File: src/rtl/mdu_iter_if.sv
// Handshake/bus bundle for the iterative multiply/divide unit.
//   master: pipeline side, drives start/op/a/b/flush and observes status/results
//   slave : the unit itself (mdu_iter)
// Signals:
//   start, op[1:0], a, b, flush        -> request side
//   busy, done, result_lo, result_hi,
//   div_by_zero                        <- status/result side
interface mdu_iter_if #(
  parameter int WIDTH = 16
);
  logic             start;
  logic [1:0]       op;
  logic [WIDTH-1:0] a;
  logic [WIDTH-1:0] b;
  logic             flush;
  logic             busy;
  logic             done;
  logic [WIDTH-1:0] result_lo;
  logic [WIDTH-1:0] result_hi;
  logic             div_by_zero;

  modport master (
    output start, op, a, b, flush,
    input  busy, done, result_lo, result_hi, div_by_zero
  );

  modport slave (
    input  start, op, a, b, flush,
    output busy, done, result_lo, result_hi, div_by_zero
  );
endinterface

File: src/rtl/mdu_iter.sv
// Iterative radix-2 multiply/divide unit for the EX stage.
// Ports:
//   clk  : clock, all state updates on the rising edge
//   rst  : synchronous active-high reset
//   bus  : mdu_iter_if.slave
//          start/op/a/b sampled while not busy (IDLE or DONE)
//          op: 00 MULU, 01 MULS, 10 DIVU, 11 DIVS
//          flush aborts to IDLE without a done pulse
//          busy high in RUN and FIX, done pulses in DONE
//          {result_hi,result_lo} = product, or {remainder,quotient}
//          div_by_zero flags a divide with b==0
// Signed operations run on magnitudes; the recorded signs are applied in FIX.
module mdu_iter #(
  parameter int WIDTH = 16
) (
  input  logic     clk,
  input  logic     rst,
  mdu_iter_if.slave bus
);
  localparam int CW = $clog2(WIDTH + 1);

  typedef enum logic [1:0] {IDLE, RUN, FIX, DONE} state_t;

  state_t             state_reg, state_next;
  logic [CW-1:0]      cnt_reg;
  logic               is_div_reg;
  logic               neg_lo_reg;   // negate product / quotient in FIX
  logic               neg_hi_reg;   // negate remainder in FIX
  logic [WIDTH-1:0]   mcand_reg;    // multiplicand or divisor magnitude
  logic [2*WIDTH-1:0] acc_reg;      // MUL: {hi,lo} accumulator; DIV: low half is dividend/quotient
  logic [WIDTH-1:0]   rem_reg;      // DIV partial remainder
  logic [WIDTH-1:0]   lo_reg, hi_reg;
  logic               dbz_reg;

  logic               accept;
  logic               div_zero;
  logic [WIDTH-1:0]   abs_a, abs_b;
  logic [WIDTH:0]     mul_sum;
  logic [WIDTH:0]     div_shift, div_diff;
  logic               div_ge;
  logic [2*WIDTH-1:0] prod_fix;
  logic [WIDTH-1:0]   quo_fix, rem_fix;

  always_comb begin
    accept   = bus.start && !bus.flush && (state_reg == IDLE || state_reg == DONE);
    div_zero = bus.op[1] && (bus.b == '0);
    // The most-negative value negates to itself and is then read as unsigned.
    abs_a    = (bus.op[0] && bus.a[WIDTH-1]) ? -bus.a : bus.a;
    abs_b    = (bus.op[0] && bus.b[WIDTH-1]) ? -bus.b : bus.b;

    // Shift-add: add multiplicand to the upper half when the current
    // multiplier bit (acc LSB) is set; the carry lands in the top bit.
    mul_sum  = {1'b0, acc_reg[2*WIDTH-1:WIDTH]} + (acc_reg[0] ? {1'b0, mcand_reg} : '0);

    // Restoring divide: the borrow bit of the trial subtraction decides the quotient bit.
    div_shift = {rem_reg, acc_reg[WIDTH-1]};
    div_diff  = div_shift - {1'b0, mcand_reg};
    div_ge    = ~div_diff[WIDTH];

    prod_fix = neg_lo_reg ? -acc_reg : acc_reg;
    quo_fix  = neg_lo_reg ? -acc_reg[WIDTH-1:0] : acc_reg[WIDTH-1:0];
    rem_fix  = neg_hi_reg ? -rem_reg : rem_reg;
  end

  always_comb begin
    state_next = state_reg;
    case (state_reg)
      IDLE, DONE: begin
        if (accept)                  state_next = div_zero ? DONE : RUN;
        else if (state_reg == DONE)  state_next = IDLE;
      end
      RUN:     if (cnt_reg == CW'(1)) state_next = FIX;
      FIX:     state_next = DONE;
      default: state_next = IDLE;
    endcase
    if (bus.flush) state_next = IDLE;
  end

  always_ff @(posedge clk) begin
    if (rst) begin
      state_reg  <= IDLE;
      cnt_reg    <= '0;
      is_div_reg <= 1'b0;
      neg_lo_reg <= 1'b0;
      neg_hi_reg <= 1'b0;
      mcand_reg  <= '0;
      acc_reg    <= '0;
      rem_reg    <= '0;
      lo_reg     <= '0;
      hi_reg     <= '0;
      dbz_reg    <= 1'b0;
    end else begin
      state_reg <= state_next;
      if (accept) begin
        is_div_reg <= bus.op[1];
        neg_lo_reg <= bus.op[0] & (bus.a[WIDTH-1] ^ bus.b[WIDTH-1]);
        neg_hi_reg <= bus.op[0] & bus.op[1] & bus.a[WIDTH-1];
        mcand_reg  <= bus.op[1] ? abs_b : abs_a;
        acc_reg    <= {{WIDTH{1'b0}}, (bus.op[1] ? abs_a : abs_b)};
        rem_reg    <= '0;
        cnt_reg    <= CW'(WIDTH);
        dbz_reg    <= div_zero;
        // Divide by zero completes immediately with fixed results.
        if (div_zero) begin
          lo_reg <= '1;
          hi_reg <= bus.a;
        end
      end else if (state_reg == RUN && !bus.flush) begin
        cnt_reg <= cnt_reg - CW'(1);
        if (is_div_reg) begin
          rem_reg <= div_ge ? div_diff[WIDTH-1:0] : div_shift[WIDTH-1:0];
          acc_reg <= {{WIDTH{1'b0}}, acc_reg[WIDTH-2:0], div_ge};
        end else begin
          acc_reg <= {mul_sum, acc_reg[WIDTH-1:1]};
        end
      end else if (state_reg == FIX && !bus.flush) begin
        if (is_div_reg) begin
          lo_reg <= quo_fix;
          hi_reg <= rem_fix;
        end else begin
          lo_reg <= prod_fix[WIDTH-1:0];
          hi_reg <= prod_fix[2*WIDTH-1:WIDTH];
        end
      end
    end
  end

  assign bus.busy        = (state_reg == RUN) || (state_reg == FIX);
  assign bus.done        = (state_reg == DONE);
  assign bus.result_lo   = lo_reg;
  assign bus.result_hi   = hi_reg;
  assign bus.div_by_zero = dbz_reg;
endmodule

File: src/flat_wrapper.sv
// flat-port wrapper written by rule: the top's interface ports become plain ports
module mdu_iter_flat 
#(
  parameter int WIDTH = 16
)
  (clk, rst, bus_start, bus_op, bus_a, bus_b, bus_flush, bus_busy, bus_done, bus_result_lo, bus_result_hi, bus_div_by_zero);
  mdu_iter_if #(.WIDTH(WIDTH)) bus_i ();
  input  logic clk;
  input  logic rst;
  input wire logic [$bits(bus_i.start)-1:0] bus_start;
  input wire logic [$bits(bus_i.op)-1:0] bus_op;
  input wire logic [$bits(bus_i.a)-1:0] bus_a;
  input wire logic [$bits(bus_i.b)-1:0] bus_b;
  input wire logic [$bits(bus_i.flush)-1:0] bus_flush;
  output wire logic [$bits(bus_i.busy)-1:0] bus_busy;
  output wire logic [$bits(bus_i.done)-1:0] bus_done;
  output wire logic [$bits(bus_i.result_lo)-1:0] bus_result_lo;
  output wire logic [$bits(bus_i.result_hi)-1:0] bus_result_hi;
  output wire logic [$bits(bus_i.div_by_zero)-1:0] bus_div_by_zero;
  assign bus_i.start = bus_start;
  assign bus_i.op = bus_op;
  assign bus_i.a = bus_a;
  assign bus_i.b = bus_b;
  assign bus_i.flush = bus_flush;
  assign bus_busy = bus_i.busy;
  assign bus_done = bus_i.done;
  assign bus_result_lo = bus_i.result_lo;
  assign bus_result_hi = bus_i.result_hi;
  assign bus_div_by_zero = bus_i.div_by_zero;
  mdu_iter #(.WIDTH(WIDTH)) u_core (.clk(clk), .rst(rst), .bus(bus_i));
endmodule
File: config.mk
export PLATFORM = asap7
export DESIGN_NAME = mdu_iter_flat
export DESIGN_NICKNAME = d
export VERILOG_FILES = /design/src/rtl/mdu_iter_if.sv /design/src/rtl/mdu_iter.sv /design/src/flat_wrapper.sv
export SDC_FILE = /design/constraint.sdc
export NUM_CORES = 1
export LEC_CHECK = 0
export BUFFER_PORTS_ARGS = -buffer_cell BUFx2_ASAP7_75t_R
export CORE_UTILIZATION = 25
export CORNER = WC
export CTS_CLUSTER_SIZE = 14
export DETAILED_ROUTE_END_ITERATION = 8
export PLACE_DENSITY = 0.46
export SKIP_LAST_GASP = 1
export SLEW_MARGIN = 0
export SYNTH_ARGS = -nofsm -noshare
export SYNTH_HDL_FRONTEND = slang
export SYNTH_SLANG_ARGS = --single-unit
File: constraint.sdc
# times in ps, capacitances in fF
create_clock -name clk -period 1860 [get_ports clk]
set_input_delay 558 -clock clk [delete_from_list [all_inputs] [get_ports clk]]
set_output_delay 558 -clock clk [all_outputs]
set_load 10 [all_outputs]
==> results.json, run 1 <==
{
  "path_cells": "BUFx2 > OR4x1 > OR5x1 > OR4x1 > OR3x1 > OR3x1 > OR3x1 > NAND2x1 > BUFx2 > OA21x2 > AO21x1 > AND3x1",
  "crit_arrival_ps": 1272,
  "syn_area_sq_um": 138,
  "top_layer": "M5",
  "setup_tns_ps": 0,
  "pwr-share-clk_pct": 26.9,
  "critPathMaxStageDelay_ps": 99,
  "switching_share_pct": 30.1,
  "via_count": 10172,
  "power.switching_w": 0.0000415,
  "synth_seq_area_share_pct": 22.5,
  "synth_fa_ha_area_share_pct": 1.43,
  "synth-compound-area-share_pct": 28.9,
  "place.gp.congestion": 0.566,
  "synth_area_leader_cell": "DFFHQNx1",
  "worstPathMaxFanout": 32,
  "hp-start": "u_core.bus.result_lo[8]",
  "routed-wl-m4_um": 217,
  "core_sq_um": 545,
  "yosysWarnings": 1,
  "synth_xor_area_share_pct": 15.6,
  "synth_top_area_share_pct": 22.5,
  "hpwlAfterDp_um": 2880,
  "h-tree-depth": 3,
  "powerDensity_mw_per_mm2": 961,
  "grt_pass1_vias": 8931,
  "synth_comb_area_leader": "compound AO/OA/AOI/OAI gates",
  "diodes": 0,
  "r2r_setup_slack_ps": 1031,
  "fin_skew_ps": 6.65,
  "nets": 1185,
  "total_power_w": 0.000138,
  "die_area_sq_um": 652,
  "drc": 0,
  "yosys.cell_count.top_type": "AO21x1",
  "hold_class": "reg2reg",
  "critPathKind": "in2reg",
  "syn_inst": 1168,
  "largest_register_ffs": 32,
  "synth_common_cells": "117 x AO21x1, 116 x XNOR2x2, 113 x BUFx2",
  "setup_viol": 0,
  "synth.avg_cell_area_sq_um": 0.119,
  "first_pass_iters": 4,
  "die_h_um": 25.5,
  "grt_pass1_wl_um": 5520,
  "drt-m2-wl_um": 1710,
  "fp.dieW_um": 25.5,
  "multi_input_area_sq_um": 94.1,
  "yosys.area_share.simple_pct": 21.9,
  "wl_per_cell_um": 2.87,
  "status": "complete, no violations",
  "cts_hold_buffers": 0,
  "slew_headroom_pct": 24.4,
  "synth_nets": 1208,
  "fmax_ghz": 0.827,
  "slew_violations": 0,
  "detail-route-antenna-nets": 0,
  "period_share_pct": 65.0,
  "vdd_ir_drop_max_mv": 0.381,
  "ys_ff_latch": 107,
  "seqCellArea_sq_um": 31.2,
  "synth_ff_type": "DFFHQNx1",
  "cts_buffer_depth": 2,
  "cp-start-kind": "input pin",
  "pwr-share-seq_pct": 43.4,
  "area_growth_syn_to_layout_pct": 3.51,
  "async_reset_ff_share_pct": 0,
  "cp_slowest_cell": "BUFx2",
  "rsz0062_at_grt": "false",
  "internal-power_w": 0.0000942,
  "cts_setup_buffers": 0,
  "post-route-util_pct": 26.3,
  "finalHoldViolations": 0,
  "tightestPinTransition_ps": 242,
  "cts_tree": "done",
  "grt.overflow.total": 0,
  "drtIter0Drc": 159,
  "portBuffers": 72,
  "synthDistinctLibCells": 38,
  "endpoint_kind": "flop",
  "numCtsBuffers": 9,
  "path_delay_family": "simple AND/OR/NAND/NOR gates",
  "crit_top_cell": "OR3x1",
  "vias_per_cell": 7.69,
  "drive_gt1_share_pct": 45.9,
  "grt_util_all_layers_pct": 6.97,
  "fin_area_sq_um": 143,
  "grt_max_degree": 57,
  "required_ps": 1922,
  "start_util_pct": 25.4,
  "cts.clk_slew.worst_paths_ps": 30,
  "final.fill_count": 2464,
  "cts-root-buf": "BUFx8",
  "fin_crit_ps": 1210,
  "wl_m3_um": 1820,
  "placed_area_sq_um": 141,
  "crit_buf_inv": 2,
  "cts_resized": 0,
  "startpoint": "bus_b[0]",
  "drv_cap": 0,
  "p_leak_nw": 1970,
  "holdWs_ps": 88.4,
  "cts.sinks": 107,
  "rr_startpoint": "u_core.acc_reg[0]",
  "clk_latency_ps": 85,
  "synth_area_leaders": "DFFHQNx1 23%, XNOR2x2 13%, AO21x1 7.4%",
  "pwr-share-comb_pct": 29.7,
  "boundaryPins": 73,
  "drt_wl_total_um": 3800,
  "rows": 86
}
## power groups by stage
stage | logic (W) | registers, W | clock network, W
finish | 0.0000408 | 0.0000597 | 0.0000371
global route | 0.0000426 | 0.0000599 | 0.0000395
CTS | 0.0000409 | 0.0000598 | 0.0000379
detailed placement | 0.0000409 | 0.0000618 | 0
global placement | 0.0000409 | 0.0000618 | 0
floorplan | 0.0000372 | 0.0000595 | 0
## placed cells by master, fill, tap and decap left out, types with 3 or more instances in the layout
master	n
OR4x1	7
OAI22x1	7
AOI211x1	14
OR3x1	48
OA22x2	8
XOR2x2	19
NAND2x1	42
NOR2x1	47
AND3x1	53
OAI21x1	13
BUFx2	85
BUFx8	9
AO22x1	13
AND2x2	95
OA211x2	62
AO21x1	117
NAND3x1	3
AO211x2	5
AND5x1	6
MAJx2	12
OR2x2	29
AND4x1	5
INVx1	96
AOI21x1	11
DFFHQNx2	3
OA222x2	3
OA21x2	68
AO32x1	14
DFFHQNx1	104
OR5x1	3
AO221x1	16
INVx2	3
XNOR2x2	116
## through the flow
stage	std cells	setup WS, ps
final	1322	650
after global routing	1322	635
after CTS	1322	657
after detailed placement	1306	560
after global placement	1306	565
after floorplan	1168	688
## cells by family after synthesis
| kind of cell | count (synthesis) |
|---|---|
| xor+xnor | 135 |
| compound gates | 355 |
| buf+inv | 218 |
| simple gates | 339 |
| flops | 107 |
| fa+ha+maj | 14 |
## per-layer routing
metal  vias up  global-route usage [%]
M7           -                       0
M4          48                    1.61
M6           0                       0
M5           0                    1.14
M1        3945                       -
M3         415                    13.8
M2        5764                    17.3
## cell type report
class	instances	share of cell area [%]
clock buffer	14	1.51
multi-input combinational	843	65.7
tap	172	3.50
sequential	107	21.8
timing repair buffer	85	4.34
clock inverter	2	0.142
inverter	99	3.05
## path summary, 6_finish.rpt
| kind | end | depth (start not counted) |
|---|---|---|
| min reg2reg | u_core.bus.result_lo[8] | 1 |
| max | u_core.bus.result_hi[15] | 12 |
| min | u_core.bus.result_lo[8] | 1 |
| max reg2reg | u_core.acc_reg[29] | 11 |
No activity file was read; power rests on OpenSTA's default activity.
==> run 2, diff against run 1 <==
==> constraint.sdc (replaced) <==
# times in ps, capacitances in fF
create_clock -name clk -period 1240 [get_ports clk]
set_input_delay 372 -clock clk [delete_from_list [all_inputs] [get_ports clk]]
set_output_delay 372 -clock clk [all_outputs]
set_load 10 [all_outputs]
==> results.json, run 2 (same netlist as run 1, synthesis figures left out) <==
{
  "status": "complete, no violations",
  "cp_slowest_cell": "NAND2x1",
  "cts.clk_slew.worst_paths_ps": 31,
  "routed-wl-m4_um": 189,
  "cts_buffer_depth": 2,
  "rows": 86,
  "path_delay_family": "simple AND/OR/NAND/NOR gates",
  "cts.sinks": 107,
  "critPathKind": "in2reg",
  "worstPathMaxFanout": 17,
  "vias_per_cell": 7.68,
  "via_count": 10158,
  "clk_latency_ps": 86,
  "h-tree-depth": 3,
  "drive_gt1_share_pct": 45.9,
  "grt_pass1_wl_um": 5490,
  "grt_max_degree": 58,
  "endpoint_kind": "flop",
  "largest_register_ffs": 32,
  "setup_tns_ps": 0,
  "slew_headroom_pct": 26.4,
  "pwr-share-clk_pct": 29.5,
  "vdd_ir_drop_max_mv": 0.588,
  "crit_arrival_ps": 1115,
  "final_cell_mix": "117 x AO21x1, 116 x XNOR2x2, 104 x DFFHQNx1",
  "start_util_pct": 25.4,
  "wl_per_cell_um": 2.86,
  "final_common_cell": "AO21x1",
  "drt_wl_total_um": 3780,
  "critPathMaxStageDelay_ps": 101,
  "cts_setup_buffers": 0,
  "post-route-util_pct": 26.4,
  "grt_pass1_vias": 8896,
  "cts_resized": 0,
  "path_cells": "BUFx2 > OR4x1 > OR5x1 > OR4x1 > OR3x1 > OR3x1 > OR3x1 > NAND2x1 > BUFx2 > OA21x2 > OA21x2",
  "drc": 0,
  "diodes": 0,
  "cts_tree": "done",
  "switching_share_pct": 30.2,
  "internal-power_w": 0.000146,
  "hold_class": "reg2reg",
  "area_growth_syn_to_layout_pct": 3.98,
  "drv_cap": 0,
  "slew_violations": 0,
  "pwr-share-comb_pct": 28.3,
  "min_path_cells": 1,
  "die_h_um": 25.5,
  "numCtsBuffers": 9,
  "fin_skew_ps": 6.38,
  "drt-m2-wl_um": 1720,
  "finalHoldViolations": 0,
  "nets": 1185,
  "fmax_ghz": 0.951,
  "hpwlAfterDp_um": 2920,
  "crit_top_cell": "OR3x1",
  "cts-root-buf": "BUFx8",
  "p_leak_nw": 1980,
  "fin_crit_ps": 1052,
  "fp.dieW_um": 25.5,
  "portBuffers": 72,
  "final.fill_count": 2545,
  "reg2reg_depth": 11,
  "required_ps": 1303,
  "core_sq_um": 545,
  "cp_num_cells": 11,
  "grt_util_all_layers_pct": 6.97,
  "tightestPinTransition_ps": 235,
  "period_share_pct": 84.8,
  "wl_m3_um": 1800,
  "crit_buf_inv": 2,
  "place.gp.congestion": 0.558,
  "powerDensity_mw_per_mm2": 1480,
  "pwr-share-seq_pct": 42.1,
  "rsz0062_at_grt": "false",
  "detail-route-antenna-nets": 0,
  "power.switching_w": 0.0000642,
  "setup_viol": 0,
  "die_area_sq_um": 652,
  "boundaryPins": 73,
  "drtIter0Drc": 269,
  "grt.overflow.total": 0,
  "first_pass_iters": 4,
  "cp-start-kind": "input pin",
  "cts_hold_buffers": 0
}
## run 2: changes by cell type in the layout (fill, tap and decap cells not counted)
cell / delta
INVx6: +1
BUFx2: -3
BUFx24: +1
CKINVDCx5p33: +1
BUFx5: +1
BUFx4f: -1
## run 2: final cells by class
type                            instances  area, sq um  share of cell area (%)
Clock buffer                           12         2.33                    1.62
Clock inverter                          4        0.642                   0.446
Inverter                               99         4.37                    3.04
Multi-Input combinational cell        843         94.1                    65.4
Sequential cell                       107         31.2                    21.7
Tap cell                              172         5.02                    3.48
Timing Repair Buffer                   85         6.27                    4.35
## run 2: per-stage QoR
| stage | setup WS [ps] | power, W | cell area, sq um | cells | hold WS [ps] |
|---|---|---|---|---|---|
| 2_1_floorplan | 254 | 0.000144 | 138 | 1168 | 82.6 |
| 3_3_place_gp | 102 | 0.000153 | 141 | 1306 | 86.9 |
| 3_5_place_dp | 94.1 | 0.000153 | 141 | 1306 | 85.4 |
| 4_1_cts | 192 | 0.000214 | 144 | 1322 | 88.0 |
| 5_1_grt | 168 | 0.000219 | 144 | 1322 | 90.8 |
| 6_report | 188 | 0.000212 | 144 | 1322 | 87.8 |
## run 2: layer usage
layer / global-route usage, % / part of all wire (%) / vias to the layer above
M7: 0 / 0 / -
M6: 0 / 0 / 0
M5: 1.46 / 1.7 / 0
M4: 1.40 / 5.0 / 47
M3: 13.5 / 48 / 375
M2: 17.4 / 46 / 5792
M1: - / - / 3944
## run 2: path summary, 6_finish.rpt
| kind | start | slack [ps] | end |
|---|---|---|---|
| max | bus_b[0] | 188 | u_core.bus.result_lo[11] |
| min | u_core.bus.result_lo[8] | 88 | u_core.bus.result_lo[8] |
| max reg2reg | u_core.acc_reg[0] | 490 | u_core.acc_reg[26] |
| min reg2reg | u_core.bus.result_lo[8] | 88 | u_core.bus.result_lo[8] |
## run 2: power groups by stage
stage	registers, W	clock network (W)	logic [W]
global route	0.0000898	0.0000666	0.0000629
CTS	0.0000896	0.0000640	0.0000604
floorplan	0.0000892	0	0.0000549
global placement	0.0000926	0	0.0000602
finish	0.0000895	0.0000627	0.0000602
detailed placement	0.0000926	0	0.0000603
## run 2: worst register-to-register path, stage delays in order (launching register included)
cell and delay [ps]:
DFFHQNx2 127, BUFx2 131, NOR2x1 54, XNOR2x2 51, OA31x2 42, OA21x2 45, OR4x1 58, OA211x2 62
OAI22x1 36, XNOR2x2 68, OAI22x1 20, AND2x2 37
==> run 3, diff against run 2 <==
--- a/config.mk
+++ b/config.mk
@@ -5,6 +5,7 @@
 export SDC_FILE = /design/constraint.sdc
 export NUM_CORES = 1
 export LEC_CHECK = 0
+export ABC_AREA = 1
 export BUFFER_PORTS_ARGS = -buffer_cell BUFx2_ASAP7_75t_R
 export CORE_UTILIZATION = 25
 export CORNER = WC
==> constraint.sdc (replaced) <==
# times in ps, capacitances in fF
create_clock -name clk -period 1005 [get_ports clk]
set_input_delay 301.5 -clock clk [delete_from_list [all_inputs] [get_ports clk]]
set_output_delay 301.5 -clock clk [all_outputs]
set_load 10 [all_outputs]
==> results.json, run 3 <==
{
  "hp-start": "u_core.bus.result_lo[2]",
  "drv_cap": 0,
  "synth_top_area_share_pct": 21.0,
  "synth.avg_cell_area_sq_um": 0.111,
  "worstPathMaxFanout": 27,
  "clk_latency_ps": 87,
  "grt_pass1_vias": 10422,
  "r2r_setup_slack_ps": 309,
  "grt_pass1_wl_um": 6420,
  "synth_nets": 1376,
  "setup_tns_ps": 0,
  "synth_seq_area_share_pct": 21.0,
  "drive_gt1_share_pct": 22.9,
  "routed-wl-m4_um": 279,
  "cp_slowest_cell": "AND2x2",
  "rr_startpoint": "u_core.acc_reg[15]",
  "synth_ff_type": "DFFHQNx1",
  "drt-m2-wl_um": 1950,
  "die_area_sq_um": 695,
  "syn_area_sq_um": 148,
  "reg2reg_depth": 9,
  "pwr-share-comb_pct": 31.0,
  "grt.overflow.total": 0,
  "setup_viol": 0,
  "synth_area_leaders": "DFFHQNx1 21%, AOI21x1 13%, OAI21x1 8.1%",
  "portBuffers": 72,
  "endpoint_kind": "flop",
  "wl_per_cell_um": 2.81,
  "fin_area_sq_um": 158,
  "pwr-share-seq_pct": 38.3,
  "pwr-share-clk_pct": 30.6,
  "cp-start-kind": "input pin",
  "critPathKind": "in2reg",
  "fin_crit_ps": 717,
  "nets": 1408,
  "drc": 0,
  "start_util_pct": 25.4,
  "place.gp.congestion": 0.596,
  "rows": 89,
  "hold_class": "reg2reg",
  "slew_violations": 0,
  "hpwlAfterDp_um": 3550,
  "cts-root-buf": "BUFx8",
  "yosys.cell_count.top_type": "INVx1",
  "crit_arrival_ps": 781,
  "grt_util_all_layers_pct": 7.53,
  "cts_hold_buffers": 0,
  "cts_resized": 0,
  "slew_headroom_pct": 16.9,
  "synth_area_leader_cell": "DFFHQNx1",
  "drt_wl_total_um": 4360,
  "first_pass_iters": 4,
  "diodes": 0,
  "die_h_um": 26.4,
  "startpoint": "bus_flush",
  "async_reset_ff_share_pct": 0,
  "numCtsBuffers": 9,
  "fmax_ghz": 1.39,
  "internal-power_w": 0.000183,
  "final_cell_mix": "168 x INVx1, 168 x AOI21x1, 130 x NAND2x1",
  "area_growth_syn_to_layout_pct": 6.64,
  "switching_share_pct": 34.3,
  "r2r-end": "u_core.rem_reg[2]",
  "ys_ff_latch": 107,
  "vias_per_cell": 7.50,
  "yosysWarnings": 1,
  "fp.dieW_um": 26.4,
  "status": "complete, no violations",
  "cts_setup_buffers": 0,
  "p_leak_nw": 2050,
  "via_count": 11637,
  "cts.sinks": 107,
  "detail-route-antenna-nets": 0,
  "synth_common_cells": "172 x INVx1, 168 x AOI21x1, 130 x NAND2x1",
  "tightestPinTransition_ps": 266,
  "crit_end": "u_core.acc_reg[4]",
  "grt_max_degree": 37,
  "drtIter0Drc": 213,
  "finalHoldViolations": 0,
  "period_share_pct": 71.4,
  "rsz0062_at_grt": "false",
  "placed_area_sq_um": 155,
  "wl_m3_um": 2080,
  "boundaryPins": 73,
  "fin_skew_ps": 7.27,
  "powerDensity_mw_per_mm2": 1780,
  "cts.clk_slew.worst_paths_ps": 31,
  "power.switching_w": 0.0000967,
  "vdd_ir_drop_max_mv": 0.683,
  "cts_buffer_depth": 2,
  "required_ps": 1068,
  "final.fill_count": 2761,
  "synthDistinctLibCells": 35,
  "path_cells": "BUFx2 > INVx1 > AND3x1 > BUFx3 > AND2x2 > AOI221x1 > AOI21x1",
  "h-tree-depth": 3,
  "cts_tree": "done",
  "syn_inst": 1336,
  "core_sq_um": 584,
  "critPathMaxStageDelay_ps": 138,
  "largest_register_ffs": 32
}
## run 3: changes by cell type in the layout (fill, tap and decap cells not counted), moves of 24 or more
cell,delta
XNOR2x2,-103
OAI21x1,+90
INVx1,+72
OA211x2,-60
OR3x1,-26
NAND2x1,+88
AND2x2,-30
AOI21x1,+157
NOR2x1,+77
XOR2x2,+36
OR2x2,-24
## run 3: how the worst min path moves through the flow
stage                                to  slack [ps]  cells after the start
2_1_floorplan  u_core.bus.result_lo[14]          76                      1
3_3_place_gp   u_core.bus.result_lo[10]          77                      1
3_5_place_dp   u_core.bus.result_lo[10]          78                      1
4_1_cts        u_core.bus.result_lo[10]          79                      1
5_1_grt        u_core.bus.result_lo[14]          81                      1
6_report        u_core.bus.result_lo[2]          78                      1
## run 3: stage by stage
step | total power (W) | std cells | worst slack (ps) | hold slack [ps] | utilization (%)
2_1_floorplan | 0.000185 | 1336 | 322 | 75.6 | -
3_3_place_gp | 0.000200 | 1535 | 204 | 77.4 | 26.5
3_5_place_dp | 0.000200 | 1535 | 199 | 78.4 | 26.5
4_1_cts | 0.000283 | 1551 | 294 | 78.8 | 27.1
5_1_grt | 0.000290 | 1551 | 277 | 80.9 | 27.1
6_report | 0.000282 | 1551 | 288 | 77.8 | 27.1
## run 3: worst max-delay path: cells and delay by family
family | cells | cell delay (ps)
AO/OA/AOI/OAI | 2 | 96
buffers and inverters | 3 | 146
AND/OR/NAND/NOR | 2 | 227
## run 3: layer usage
| metal | track usage [%] | share of wire, % |
|---|---|---|
| M3 | 14.9 | 48 |
| M5 | 1.10 | 1.1 |
| M2 | 18.9 | 45 |
| M4 | 1.60 | 6.4 |
| M7 | 0 | 0 |
| M6 | 0 | 0 |
## run 3: area by class of cell
| cell class | count | area (sq um) | area share [%] |
|---|---|---|---|
| clock buffers | 13 | 2.77 | 1.75 |
| well taps | 178 | 5.19 | 3.28 |
| inverters | 176 | 7.84 | 4.95 |
| flip-flops and latches | 107 | 31.2 | 19.7 |
| repair buffers | 92 | 6.75 | 4.26 |
| multi-input cells | 982 | 104 | 65.7 |
| clock inverters | 3 | 0.554 | 0.350 |
## run 3: cells by family (layout without fill, tap and decap cells)
kind of cell,Yosys count,in the layout,synth area share [%]
flip-flops,107,107,21.0
XOR/XNOR,68,68,7.35
AO/OA/AOI/OAI,486,486,35.9
adder cells (fa/ha/maj),2,2,0.275
AND/OR/NAND/NOR,426,426,26.5
buffers and inverters,247,284,8.93
## run 3: power by group through the flow
stage	combinational, W	clock [W]	sequential (W)
2_1_floorplan	0.0000754	0	0.000110
3_3_place_gp	0.0000876	0	0.000112
3_5_place_dp	0.0000877	0	0.000112
4_1_cts	0.0000878	0.0000873	0.000108
5_1_grt	0.0000920	0.0000899	0.000108
6_report	0.0000876	0.0000865	0.000108
